<file path="config.mk">
export PLATFORM = ihp-sg13g2
export DESIGN_NAME = transceiver_scheduler
export DESIGN_NICKNAME = d
export VERILOG_FILES = /design/src/rtl/transceiver_pkg.sv /design/src/rtl/byte_fifo.sv /design/src/rtl/transceiver_scheduler.sv
export SDC_FILE = /design/constraint.sdc
export NUM_CORES = 1
export LEC_CHECK = 0
export BUFFER_PORTS_ARGS = -buffer_cell sg13g2_buf_4
export CAP_MARGIN = 10
export CELL_PAD_IN_SITES_DETAIL_PLACEMENT = 0
export CELL_PAD_IN_SITES_GLOBAL_PLACEMENT = 1
export CORE_MARGIN = 20
export CORE_UTILIZATION = 30
export CTS_BUF_LIST = sg13g2_buf_4 sg13g2_buf_8
export DETAILED_ROUTE_END_ITERATION = 6
export GPL_TIMING_DRIVEN = 0
export PLACE_DENSITY = 0.52
export SLEW_MARGIN = 40
export SYNTH_ARGS = -nofsm -noshare
export SYNTH_HDL_FRONTEND = slang
export SYNTH_SLANG_ARGS = --single-unit
</file>
<file path="constraint.sdc">
create_clock -name clk -period 1.1 [get_ports clk]
set_clock_uncertainty 0.1 [all_clocks]
set_input_delay 0.22 -clock clk [delete_from_list [all_inputs] [get_ports clk]]
set_output_delay 0.22 -clock clk [all_outputs]
set_load 0.01 [all_outputs]
</file>
<file path="src/rtl/transceiver_pkg.sv">
// Shared types and defaults for the transceiver sequencing logic.
// Holds the scheduler state encoding and the counter sizing helper.
package transceiver_pkg;

   localparam int BITS_PER_WORD_DFLT   = 12;
   localparam int DATA_WIDTH_DFLT      = 8;
   localparam int SAMPLES_PER_BIT_DFLT = 256;

   typedef enum logic [2:0] {
      IDLE     = 3'd0,
      LOAD     = 3'd1,
      MODULATE = 3'd2,
      TX_START = 3'd3,
      TX_WAIT  = 3'd4
   } sched_state_e;

   // Bits needed to hold n-1; never less than one bit.
   function automatic int cnt_width(input int n);
      return (n > 1) ? $clog2(n) : 1;
   endfunction

endpackage

</file>
<file path="src/rtl/byte_fifo.sv">
// Synchronous byte FIFO with a registered occupancy level.
// A push while full is accepted only when a pop happens in the same cycle.
module byte_fifo
   import transceiver_pkg::*;
#(
   parameter int DEPTH = 4,
   parameter int WIDTH = 8
) (
   input  logic                       clk,
   input  logic                       arst,
   input  logic                       push,
   input  logic                       pop,
   input  logic [WIDTH-1:0]           wr_data,
   output logic [WIDTH-1:0]           rd_data,
   output logic                       full,
   output logic                       empty,
   output logic [cnt_width(DEPTH):0]  level
);

   localparam int PW = cnt_width(DEPTH);
   localparam int LW = PW + 1;

   logic [WIDTH-1:0] mem_r [DEPTH];
   logic [PW-1:0]    wr_ptr_r;
   logic [PW-1:0]    rd_ptr_r;
   logic [LW-1:0]    level_r;
   logic             do_push_s;
   logic             do_pop_s;

   assign empty     = (level_r == LW'(0));
   assign full      = (level_r == LW'(DEPTH));
   assign do_pop_s  = pop && !empty;
   assign do_push_s = push && (!full || do_pop_s);
   assign rd_data   = mem_r[rd_ptr_r];
   assign level     = level_r;

   // Pointer, level and storage update; pointers wrap naturally at DEPTH.
   always_ff @(posedge clk or negedge arst) begin
      if (!arst) begin
         wr_ptr_r <= '0;
         rd_ptr_r <= '0;
         level_r  <= '0;
         for (int i = 0; i < DEPTH; i++) mem_r[i] <= '0;
      end else begin
         if (do_push_s) begin
            mem_r[wr_ptr_r] <= wr_data;
            wr_ptr_r        <= wr_ptr_r + 1'b1;
         end
         if (do_pop_s) rd_ptr_r <= rd_ptr_r + 1'b1;
         case ({do_push_s, do_pop_s})
            2'b10:   level_r <= level_r + 1'b1;
            2'b01:   level_r <= level_r - 1'b1;
            default: level_r <= level_r;
         endcase
      end
   end

endmodule

</file>
<file path="src/rtl/transceiver_scheduler.sv">
// Sequences buffered UART bytes through encoder, one modulator burst and the
// UART transmitter, starting the next byte only after the transmitter is done.
module transceiver_scheduler
   import transceiver_pkg::*;
#(
   parameter int FIFO_DEPTH      = 4,
   parameter int ENC_LATENCY     = 1,
   parameter int BITS_PER_WORD   = BITS_PER_WORD_DFLT,
   parameter int SAMPLES_PER_BIT = SAMPLES_PER_BIT_DFLT,
   parameter int DATA_WIDTH      = DATA_WIDTH_DFLT
) (
   input  logic                            clk,
   input  logic                            arst,
   input  logic                            rx_dv,
   input  logic [DATA_WIDTH-1:0]           rx_data,
   output logic [DATA_WIDTH-1:0]           enc_data,
   output logic                            mod_en,
   output logic                            mod_start,
   output logic                            tx_dv,
   input  logic                            tx_done,
   output logic                            busy,
   output logic [cnt_width(FIFO_DEPTH):0]  fifo_level,
   output logic                            overflow
);

   localparam int BURST_LEN = BITS_PER_WORD * SAMPLES_PER_BIT;
   localparam int CW        = cnt_width(BURST_LEN);
   localparam int LCW       = cnt_width(ENC_LATENCY);

   sched_state_e          state_r;
   sched_state_e          next_s;
   logic [CW-1:0]         burst_cnt_r;
   logic [LCW-1:0]        lat_cnt_r;
   logic [DATA_WIDTH-1:0] enc_data_r;
   logic                  mod_en_r;
   logic                  mod_start_r;
   logic                  tx_dv_r;
   logic                  busy_r;
   logic                  overflow_r;
   logic [DATA_WIDTH-1:0] fifo_rd_s;
   logic                  full_s;
   logic                  empty_s;
   logic                  pop_s;

   assign pop_s = (state_r == IDLE) && !empty_s;

   byte_fifo #(
      .DEPTH (FIFO_DEPTH),
      .WIDTH (DATA_WIDTH)
   ) u_fifo (
      .clk     (clk),
      .arst    (arst),
      .push    (rx_dv),
      .pop     (pop_s),
      .wr_data (rx_data),
      .rd_data (fifo_rd_s),
      .full    (full_s),
      .empty   (empty_s),
      .level   (fifo_level)
   );

   // Next-state decode; tx_done only matters while waiting for the transmitter.
   always_comb begin
      next_s = state_r;
      case (state_r)
         IDLE: begin
            if (!empty_s) next_s = LOAD;
            else          next_s = IDLE;
         end
         LOAD: begin
            if (lat_cnt_r == LCW'(0)) next_s = MODULATE;
            else                      next_s = LOAD;
         end
         MODULATE: begin
            if (burst_cnt_r == CW'(0)) next_s = TX_START;
            else                       next_s = MODULATE;
         end
         TX_START: next_s = TX_WAIT;
         TX_WAIT: begin
            if (tx_done) next_s = IDLE;
            else         next_s = TX_WAIT;
         end
         default: next_s = IDLE;
      endcase
   end

   // State, counters and outputs; outputs are decoded from next_s so they align with the state.
   always_ff @(posedge clk or negedge arst) begin
      if (!arst) begin
         state_r     <= IDLE;
         burst_cnt_r <= '0;
         lat_cnt_r   <= '0;
         enc_data_r  <= '0;
         mod_en_r    <= 1'b0;
         mod_start_r <= 1'b0;
         tx_dv_r     <= 1'b0;
         busy_r      <= 1'b0;
         overflow_r  <= 1'b0;
      end else begin
         state_r <= next_s;
         if (pop_s) begin
            enc_data_r <= fifo_rd_s;
            lat_cnt_r  <= LCW'(ENC_LATENCY - 1);
         end else if (state_r == LOAD && lat_cnt_r != LCW'(0)) begin
            lat_cnt_r <= lat_cnt_r - 1'b1;
         end
         if (state_r == LOAD && next_s == MODULATE) begin
            burst_cnt_r <= CW'(BURST_LEN - 1);
         end else if (state_r == MODULATE && burst_cnt_r != CW'(0)) begin
            burst_cnt_r <= burst_cnt_r - 1'b1;
         end
         mod_en_r    <= (next_s == MODULATE);
         mod_start_r <= (next_s == MODULATE) && (state_r != MODULATE);
         tx_dv_r     <= (next_s == TX_START);
         busy_r      <= (next_s != IDLE);
         overflow_r  <= overflow_r | (rx_dv & full_s & ~pop_s);
      end
   end

   assign enc_data  = enc_data_r;
   assign mod_en    = mod_en_r;
   assign mod_start = mod_start_r;
   assign tx_dv     = tx_dv_r;
   assign busy      = busy_r;
   assign overflow  = overflow_r;

endmodule

</file>
==> summary.txt, run 1 <==
First-pass GRT wire length - 15900 µm
Full die area - 31600 µm²
Max-cap viol count - 0
Design area - 7450 µm²
CTS sink cnt - 68
Cell variety after synth - 33
Worst-margin pin slew - 273 ps
Sequential area share after synthesis - 58.6%
Relative slew slack - 89.1%
Vias in the first global route - 2420
Pin count of the biggest net entering global routing - 17
RSZ-0062 raised after global routing - yes
Syn Inst Count - 240
Syn Nets - 252
Detailed Place HPWL - 6940 µm
Pre-CTS WS - -351 ps
Hold Path Class - input port to flip-flop
CP max-delay cell - dfrbpq_2
Chip width - 178 µm
CP required - 1210 ps
Initial antenna violation count - 0
Post-synth top cells - dfrbpq_1, mux2_1, inv_1
Row count - 35
Tot GR Track Use - 4.68%
Register-to-register setup slack - -140 ps
Setup ws final - -139 ps
CP endpoint kind - flip-flop
Final setup vio count - 60
CTS tree - built
Detailed Routing Iterations Pass 1 - 4
Worst EP arrival - 1340 ps
Clock buffer depth - 2
Leakage - 722 nW
RR Endpoint - u_fifo.mem_r[20]$_DFFE_PN0P_
Outcome - finished, violations left
Layout cell share with drive strength beyond 1 - 28.9%
Pwr Density - 1430 nW/µm²
Clk root buf - buf_4
Routed WL - 10200 µm
FF-to-FF path depth - 7
I/O pin total - 28
Most common cell in the netlist - dfrbpq_1
Clk Latency, worst-skew pair - 330 ps
CP endpoint - u_fifo.mem_r[20]$_DFFE_PN0P_
Drc violations - 0
Setup CP Type - flip-flop to flip-flop
Final core utilization - 41.0%
Final Hold Vio Count - 0
#FFs+latches synth - 68
Cell area after synthesis - 5690 µm²
Crit path launch - state_r[1]$_DFF_PN0_
Synth top area share - 58.6%
Cell taking the most area after synthesis - dfrbpq_1
# diodes - 0
Top post-synthesis cells by area - dfrbpq_1, mux2_1, mux4_1
H-tree Lvls - 4
Fin nets - 366
Placed inst area - 6260 µm²
Final TNS setup - -4660 ps
Final GP Congestion - 0.480
Most used cell, CP - buf_8
Die height - 178 µm
Reg2reg start - state_r[1]$_DFF_PN0_
Crit-path max FO - 8
Cell Chain, Critical Path - or3_1 -> buf_8 -> nand3_1 -> buf_4 -> nand4_1 -> buf_8 -> mux2_1
Area growth, synth to finish - 30.9%
Remaining antenna violation count after routing - 0
Startpoint types - flip-flop
Violated checks - max-fanout violations, negative setup slack
Via-to-Cell Ratio - 6.05
WL/cell - 27.9 µm
Clock-pin slew of the registers on the worst-case setup and hold paths - 30 ps
Final Cycle Share - 113%
Initial core utilization - 31.3%
Prevailing post-synth register cell - dfrbpq_1
Detailed-route via count - 2219
FMAX - 807 MHz
Syn Area/Cell - 23.7 µm²
Pins over their fanout limit - 1
Worst IR Drop VDD - 0.00638 V
Syn. warnings - 1
Starting DRT DRC Count - 55
Fillcell total - 1105
# Taps - 0
Max Slew Vio Count - 0
CORE AREA - 18200 µm²
Slowest stage delay, CP - 190 ps
Remaining Overflow, GRT - 0
PortBufs - 27
CTS Buf Count - 17
Hold_ws - 36.0 ps
Post-route minimum period - 1240 ps
what timing repair did:
item                       in CTS  in global routing
setup endpoints to repair      66                 65
hold endpoints to repair       32                  0
resized for setup              35                 20
hold buffers                    8                  0
setup buffers                  24                 17
pin swaps                      10                 19
critical path, delay by kind of cell, from the launching register on:
kind | cells | cell delay (ps)
buf+inv | 3 | 320
flops | 1 | 190
mux | 1 | 140
simple gates | 3 | 350
worst min path at each step:
stage	start	to	slack, ps	cells after the start
2_1_floorplan	lat_cnt_r$_DFFE_PN0P_	lat_cnt_r$_DFFE_PN0P_	150	1
3_3_place_gp	lat_cnt_r$_DFFE_PN0P_	lat_cnt_r$_DFFE_PN0P_	170	1
3_5_place_dp	lat_cnt_r$_DFFE_PN0P_	lat_cnt_r$_DFFE_PN0P_	170	1
4_1_cts	tx_done	state_r[2]$_DFF_PN0_	20	3
5_1_grt	tx_done	state_r[2]$_DFF_PN0_	20	3
6_report	tx_done	state_r[2]$_DFF_PN0_	40	3
cell type report:
class / count / area, µm² / share of cell area, %
plain buffers: 10 / 167 / 2.24
clock buffers: 17 / 392 / 5.26
clock inverters: 15 / 81.6 / 1.10
inverters: 13 / 70.8 / 0.950
multi-input cells: 149 / 2220 / 29.9
flip-flops and latches: 68 / 3350 / 45.0
repair buffers: 95 / 1160 / 15.6
layout by cell type (no fill, tap or decap), types with 2 or more instances in the layout:
cell type | synthesis | routed
a221oi_1 | 5 | 5
buf_1 | 2 | 43
nor4_2 | 2 | 4
nor2b_2 | 1 | 2
nor2_2 | 1 | 5
inv_1 | 13 | 28
buf_8 | 1 | 28
mux4_1 | 8 | 8
nor2_1 | 12 | 8
nand2_1 | 7 | 5
nand2b_1 | 2 | 2
dfrbpq_2 | 0 | 11
a21o_1 | 9 | 8
mux2_1 | 45 | 45
buf_4 | 7 | 35
or3_1 | 2 | 2
dlygate4sd3_1 | 0 | 8
or2_2 | 2 | 2
or4_1 | 2 | 2
a22oi_1 | 2 | 2
and2_1 | 3 | 2
nand2_2 | 1 | 3
xnor2_1 | 5 | 5
buf_2 | 0 | 7
o21ai_1 | 6 | 6
nand4_1 | 9 | 9
nand3_1 | 7 | 7
nor3_2 | 0 | 3
a21oi_1 | 6 | 5
dfrbpq_1 | 68 | 57
registers in the layout, indices dropped and copies added (netlist names), 2 cells and up:
signal / cells
burst_cnt_r: 12
enc_data: 8
state_r: 3
u_fifo.level: 3
u_fifo.mem_r: 32
u_fifo.rd_ptr_r: 2
u_fifo.wr_ptr_r: 2
routing by layer:
metal | track usage (%) | vias to the layer above | wire, µm
Metal1 | - | 1187 | -
Metal2 | 10.8 | 1014 | 5280
Metal3 | 8.21 | 18 | 4880
Metal4 | 0 | 0 | 82
Metal5 | 0 | - | 0
stage by stage:
step	total power, mW	instances
6_report	10.6	367
5_1_grt	11.2	367
4_1_cts	10.5	353
3_5_place_dp	8.16	289
3_3_place_gp	8.07	267
2_1_floorplan	7.20	240
cells by family (layout without fill, tap and decap cells):
family	Yosys count	count (layout)	share of synthesized area [%]
muxes	53	53	19.7
DFF	68	68	58.6
AOI/OAI and AO/OA	28	28	5.58
and+or+nand+nor	63	63	11.2
buffers and inverters	23	150	3.70
xor gates and xnor gates	5	5	1.28
where the power goes:
part | internal [mW] | switching, mW | total (mW)
Combinational | 2.15 | 1.29 | 3.44
Clock | 1.13 | 0.729 | 1.86
Sequential | 4.88 | 0.426 | 5.31
Power figures use the tool's default switching activity.
==> run 2: changes to the inputs <==
Settings changed: REMOVE_ABC_BUFFERS set to 1.
==> run 2 against run 1 <==
  * Combinational power decreased by 9.0%
  * Critical path type unchanged
  * Largest power group unchanged
  * Largest cell class unchanged
  * Die area unchanged
  * The flow still finishes with violations (max-fanout violations, negative setup slack)
  * Highest routed layer unchanged
  * Utilization decreased by 1.2 points
  * Total power decreased by 2.6%
==> summary.txt, run 2 (synthesis gave the netlist of run 1 again) <==
Crit-path max FO - 8
FMAX - 798 MHz
Layout cell share with drive strength beyond 1 - 25.6%
Setup ws final - -154 ps
I/O pin total - 28
Hold Path Class - input port to flip-flop
Max Slew Vio Count - 0
Max reg flops - 32
Placed inst area - 6090 µm²
Pins over their fanout limit - 1
Clock-pin slew of the registers on the worst-case setup and hold paths - 30 ps
Row count - 35
Sequential power share - 51.9%
Sw power - 2.34 mW
CTS sink cnt - 68
Area growth, synth to finish - 27.0%
Clock buffer depth - 2
Leakage - 734 nW
Setup CP Type - flip-flop to flip-flop
Relative slew slack - 89.5%
Worst EP arrival - 1360 ps
# Taps - 0
Remaining Overflow, GRT - 0
First-pass GRT wire length - 15700 µm
Most used cell, CP - buf_8
Final setup vio count - 61
Full die area - 31600 µm²
Detailed Place HPWL - 6800 µm
Clk root buf - buf_4
Internal power - 7.99 mW
CP max-delay cell - dfrbpq_2
Final Cycle Share - 114%
Initial core utilization - 31.3%
Outcome - finished, violations left
Clk Latency, worst-skew pair - 330 ps
Chip width - 178 µm
Design area - 7220 µm²
Biggest register - u_fifo.mem_r
Final core utilization - 39.8%
Cell Chain, Critical Path - buf_8 -> or3_1 -> nand3_1 -> buf_4 -> nand4_1 -> buf_8 -> mux2_1
Sw frac - 22.7%
Register-to-register setup slack - -150 ps
Final cell count without fillers - 352
Clock share of power - 17.8%
Pwr Density - 1430 nW/µm²
Worst-margin pin slew - 263 ps
Slowest stage delay, CP - 190 ps
Tot GR Track Use - 4.52%
Commonest non-fill, non-tap cell in the layout - dfrbpq_1
Post-route minimum period - 1250 ps
Final GP Congestion - 0.481
Via-to-Cell Ratio - 6.18
Detailed-route via count - 2175
RSZ-0062 raised after global routing - yes
Violated checks - max-fanout violations, negative setup slack
Final TNS setup - -5820 ps
Remaining antenna violation count after routing - 0
Routed WL - 10100 µm
Drc violations - 0
# placed instances - 277
Vias in the first global route - 2361
Final Hold Vio Count - 0
Starting DRT DRC Count - 97
H-tree Lvls - 4
CP required - 1210 ps
Fillcell total - 1110
Startpoint types - flip-flop
Die height - 178 µm
CP endpoint kind - flip-flop
PortBufs - 27
Initial antenna violation count - 0
Pin count of the biggest net entering global routing - 17
# diodes - 0
Commonest non-fill, non-tap cells in the layout - dfrbpq_1, mux2_1, buf_1, buf_4
Detailed Routing Iterations Pass 1 - 4
WL/cell - 28.6 µm
CORE AREA - 18200 µm²
Pre-CTS WS - -896 ps
Worst IR Drop VDD - 0.0218 V
Fin nets - 354
CTS Buf Count - 17
Max-cap viol count - 0
CTS tree - built
Combinational power share - 30.3%
[run 2: final cells by class]
type	instances	area (µm²)	area share, %
timing repair buffer	93	1140	15.8
multi-input combinational	149	2210	30.6
clock buffer	17	392	5.43
inverter	13	70.8	0.980
sequential	68	3350	46.3
clock inverter	12	65.3	0.905
[run 2: final timing paths]
path                            depth (start not counted)             startpoint                           end
worst max-delay path                                    7   state_r[0]$_DFF_PN0_  u_fifo.mem_r[25]$_DFFE_PN0P_
max in group asynchronous                               3                   arst   u_fifo.mem_r[0]$_DFFE_PN0P_
worst min register to register                          1  lat_cnt_r$_DFFE_PN0P_         lat_cnt_r$_DFFE_PN0P_
worst min-delay path                                    3                tx_done          state_r[2]$_DFF_PN0_
worst max register to register                          7   state_r[0]$_DFF_PN0_  u_fifo.mem_r[25]$_DFFE_PN0P_
min in group asynchronous                               2                   arst  u_fifo.mem_r[31]$_DFFE_PN0P_
[run 2: through the flow]
| stage | hold slack (ps) | power [mW] |
|---|---|---|
| 2_1_floorplan | 155 | 7.10 |
| 3_3_place_gp | 166 | 7.97 |
| 3_5_place_dp | 165 | 8.05 |
| 4_1_cts | 17.4 | 10.1 |
| 5_1_grt | 23.2 | 10.9 |
| 6_report | 28.7 | 10.3 |
[run 2: power groups by stage]
stage / Combinational (mW) / Clock [mW] / Sequential [mW]
finish: 3.13 / 1.84 / 5.37
global route: 3.41 / 1.99 / 5.48
CTS: 2.82 / 1.89 / 5.37
detailed placement: 2.68 / 0 / 5.37
global placement: 2.46 / 0 / 5.51
floorplan: 1.74 / 0 / 5.36
[run 2: critical path, delay by kind of cell, from the launching register on]
| kind | cells | cell delay, ps |
|---|---|---|
| buf+inv | 3 | 320 |
| flops | 1 | 190 |
| simple gates | 3 | 380 |
| mux | 1 | 140 |
[run 2: per-layer routing]
layer	wire [µm]	track usage (%)	part of all wire, %	vias to the layer above
Metal5	0	0	0	-
Metal4	135	0	1.3	0
Metal3	4690	7.83	47	20
Metal2	5230	10.5	52	992
Metal1	-	-	-	1163
[run 2: timing repair]
item,CTS,global route
pin swaps,10,18
endpoints found under the hold margin,33,0
gates resized for setup,19,23
setup buffers,10,28
hold buffers,9,0
setup endpoints to repair,65,64
cloned,0,0
==> run 3: changes to the inputs <==
Settings changed: CORE_ASPECT_RATIO set to 1.75, RECOVER_POWER set to 50.
==> run 3 against run 2 <==
  * The run still ends with max-fanout violations, negative setup slack unresolved
  * Global-route usage is 0.28 points higher
  * First-iteration DRC count is 7.2% higher
  * Hold slack better by 66 ps
  * Via count is 1.6% higher
  * Critical endpoint is now mod_en$_DFF_PN0_
  * Largest cell class unchanged
==> summary.txt, run 3 (synthesis gave the netlist of run 1 again) <==
# diodes - 0
Routed WL - 10800 µm
Commonest non-fill, non-tap cell in the layout - dfrbpq_1
I/O pin total - 28
FMAX - 792 MHz
Metal2 wire length - 6410 µm
Metal3 WL post-DR - 4290 µm
Pwr Density - 1470 nW/µm²
Hold_ws - 94.5 ps
Crit path launch - state_r[0]$_DFF_PN0_
Setup ws final - -163 ps
Pins over their fanout limit - 1
CTS Buf Count - 17
Total Power - 10.4 mW
CTS tree - built
Final GP Congestion - 0.491
Max Slew Vio Count - 0
Clock share of power - 18.1%
Detailed Routing Iterations Pass 1 - 4
Design area - 7100 µm²
Max-cap viol count - 0
Chip width - 144 µm
RSZ-0062 raised after global routing - yes
H-tree Lvls - 4
Reg2reg start - state_r[0]$_DFF_PN0_
Register-to-register setup slack - -160 ps
Pin count of the biggest net entering global routing - 17
Violated checks - max-fanout violations, negative setup slack
PortBufs - 27
Commonest non-fill, non-tap cells in the layout - dfrbpq_1, mux2_1, buf_1, buf_8, inv_1
RR Endpoint - mod_en$_DFF_PN0_
Biggest register - u_fifo.mem_r
Area growth, synth to finish - 24.8%
Full die area - 32000 µm²
Placed inst area - 6090 µm²
Leakage - 751 nW
CORE AREA - 18400 µm²
Initial core utilization - 30.9%
Vias in the first global route - 2289
CP endpoint kind - flip-flop
Final setup vio count - 58
Initial antenna violation count - 0
First-pass GRT wire length - 16100 µm
Clk Latency, worst-skew pair - 230 ps
Detailed Place HPWL - 7560 µm
Clock buffer depth - 2
Worst IR Drop VDD - 0.0109 V
Remaining Overflow, GRT - 0
Sequential power share - 51.3%
Remaining antenna violation count after routing - 0
Max reg flops - 32
Internal power - 7.99 mW
Crit-path max FO - 8
CTS sink cnt - 68
Sw power - 2.42 mW
Starting DRT DRC Count - 104
Hold EP - u_fifo.mem_r[3]$_DFFE_PN0P_
Via-to-Cell Ratio - 6.41
Hold Path Class - input port to flip-flop
Outcome - finished, violations left
Final Cycle Share - 115%
Hold path cells - 2
Detailed-route via count - 2210
Startpoint types - flip-flop
Combinational power share - 30.6%
Row count - 47
CP required - 1110 ps
Setup CP Type - flip-flop to flip-flop
Relative slew slack - 84.6%
Worst EP arrival - 1270 ps
Tot GR Track Use - 4.80%
Drc violations - 0
# Taps - 0
Hold Path Origin - rx_data[3]
Fin nets - 347
Clk root buf - buf_8
FF-to-FF path depth - 9
Clock-pin slew of the registers on the worst-case setup and hold paths - 30 ps
Final Hold Vio Count - 0
WL/cell - 31.3 µm
Layout cell share with drive strength beyond 1 - 23.2%
Metal4 WL - 85 µm
Worst-margin pin slew - 385 ps
Die height - 222 µm
Sw frac - 23.3%
Post-route minimum period - 1260 ps
[run 3: cell count changes in the layout (fill, tap and decap cells not counted), sizes merged]
cell and change:
buf -7, dlygate4sd2 +9, dlygate4sd3 -9
[run 3: final cells by class]
| type | count | area (µm²) |
|---|---|---|
| Clock buffer | 17 | 401 |
| Clock inverter | 12 | 65.3 |
| Fill cell | 1157 | 11300 |
| Inverter | 13 | 72.6 |
| Multi-Input combinational cell | 149 | 2210 |
| Sequential cell | 68 | 3340 |
| Timing Repair Buffer | 86 | 1010 |
[run 3: power by group through the flow]
stage | clock network (mW) | registers [mW] | logic [mW]
finish | 1.88 | 5.35 | 3.18
global route | 2.03 | 5.45 | 3.43
CTS | 1.92 | 5.37 | 2.94
detailed placement | 0 | 5.37 | 2.73
global placement | 0 | 5.50 | 2.49
floorplan | 0 | 5.36 | 1.74
[run 3: how the worst max path moves through the flow]
stage	endpoint	slack (ps)	cells after the start
6_report	mod_en$_DFF_PN0_	-160	9
3_3_place_gp	u_fifo.mem_r[3]$_DFFE_PN0P_	-860	4
5_1_grt	busy$_DFF_PN0_	-220	8
2_1_floorplan	u_fifo.mem_r[0]$_DFFE_PN0P_	-320	4
3_5_place_dp	u_fifo.mem_r[23]$_DFFE_PN0P_	-950	5
4_1_cts	u_fifo.mem_r[26]$_DFFE_PN0P_	-160	7
[run 3: metrics by stage]
stage	TNS (ps)	std cells	setup slack [ps]	util [%]
finish	-5990	345	-163	38.5
global route	-10700	345	-223	38.5
CTS	-5490	320	-156	36.8
detailed placement	-42730	277	-946	33.0
global placement	-31920	257	-862	32.2
floorplan	-10500	230	-320	-
[run 3: critical path, stage by stage (launching register included)]
cell	delay, ps
dfrbpq_2	190
buf_8	80
buf_8	70
buf_16	70
nor2_2	80
and4_2	220
buf_8	100
buf_1	80
and2_2	120
nor2_1	40
[run 3: layer usage]
metal	track usage [%]	part of all wire, %	up-vias
Metal2	13.6	59	1038
Metal5	0	0.037	-
Metal3	6.62	40	22
Metal1	-	-	1148
Metal4	0	0.79	2
[run 3: repair_timing]
item | in CTS | in global routing
pin swaps | 10 | 15
hold buffers | 0 | 0
resized for setup | 25 | 27
setup buffers | 15 | 27
endpoints found under the setup margin | 64 | 60
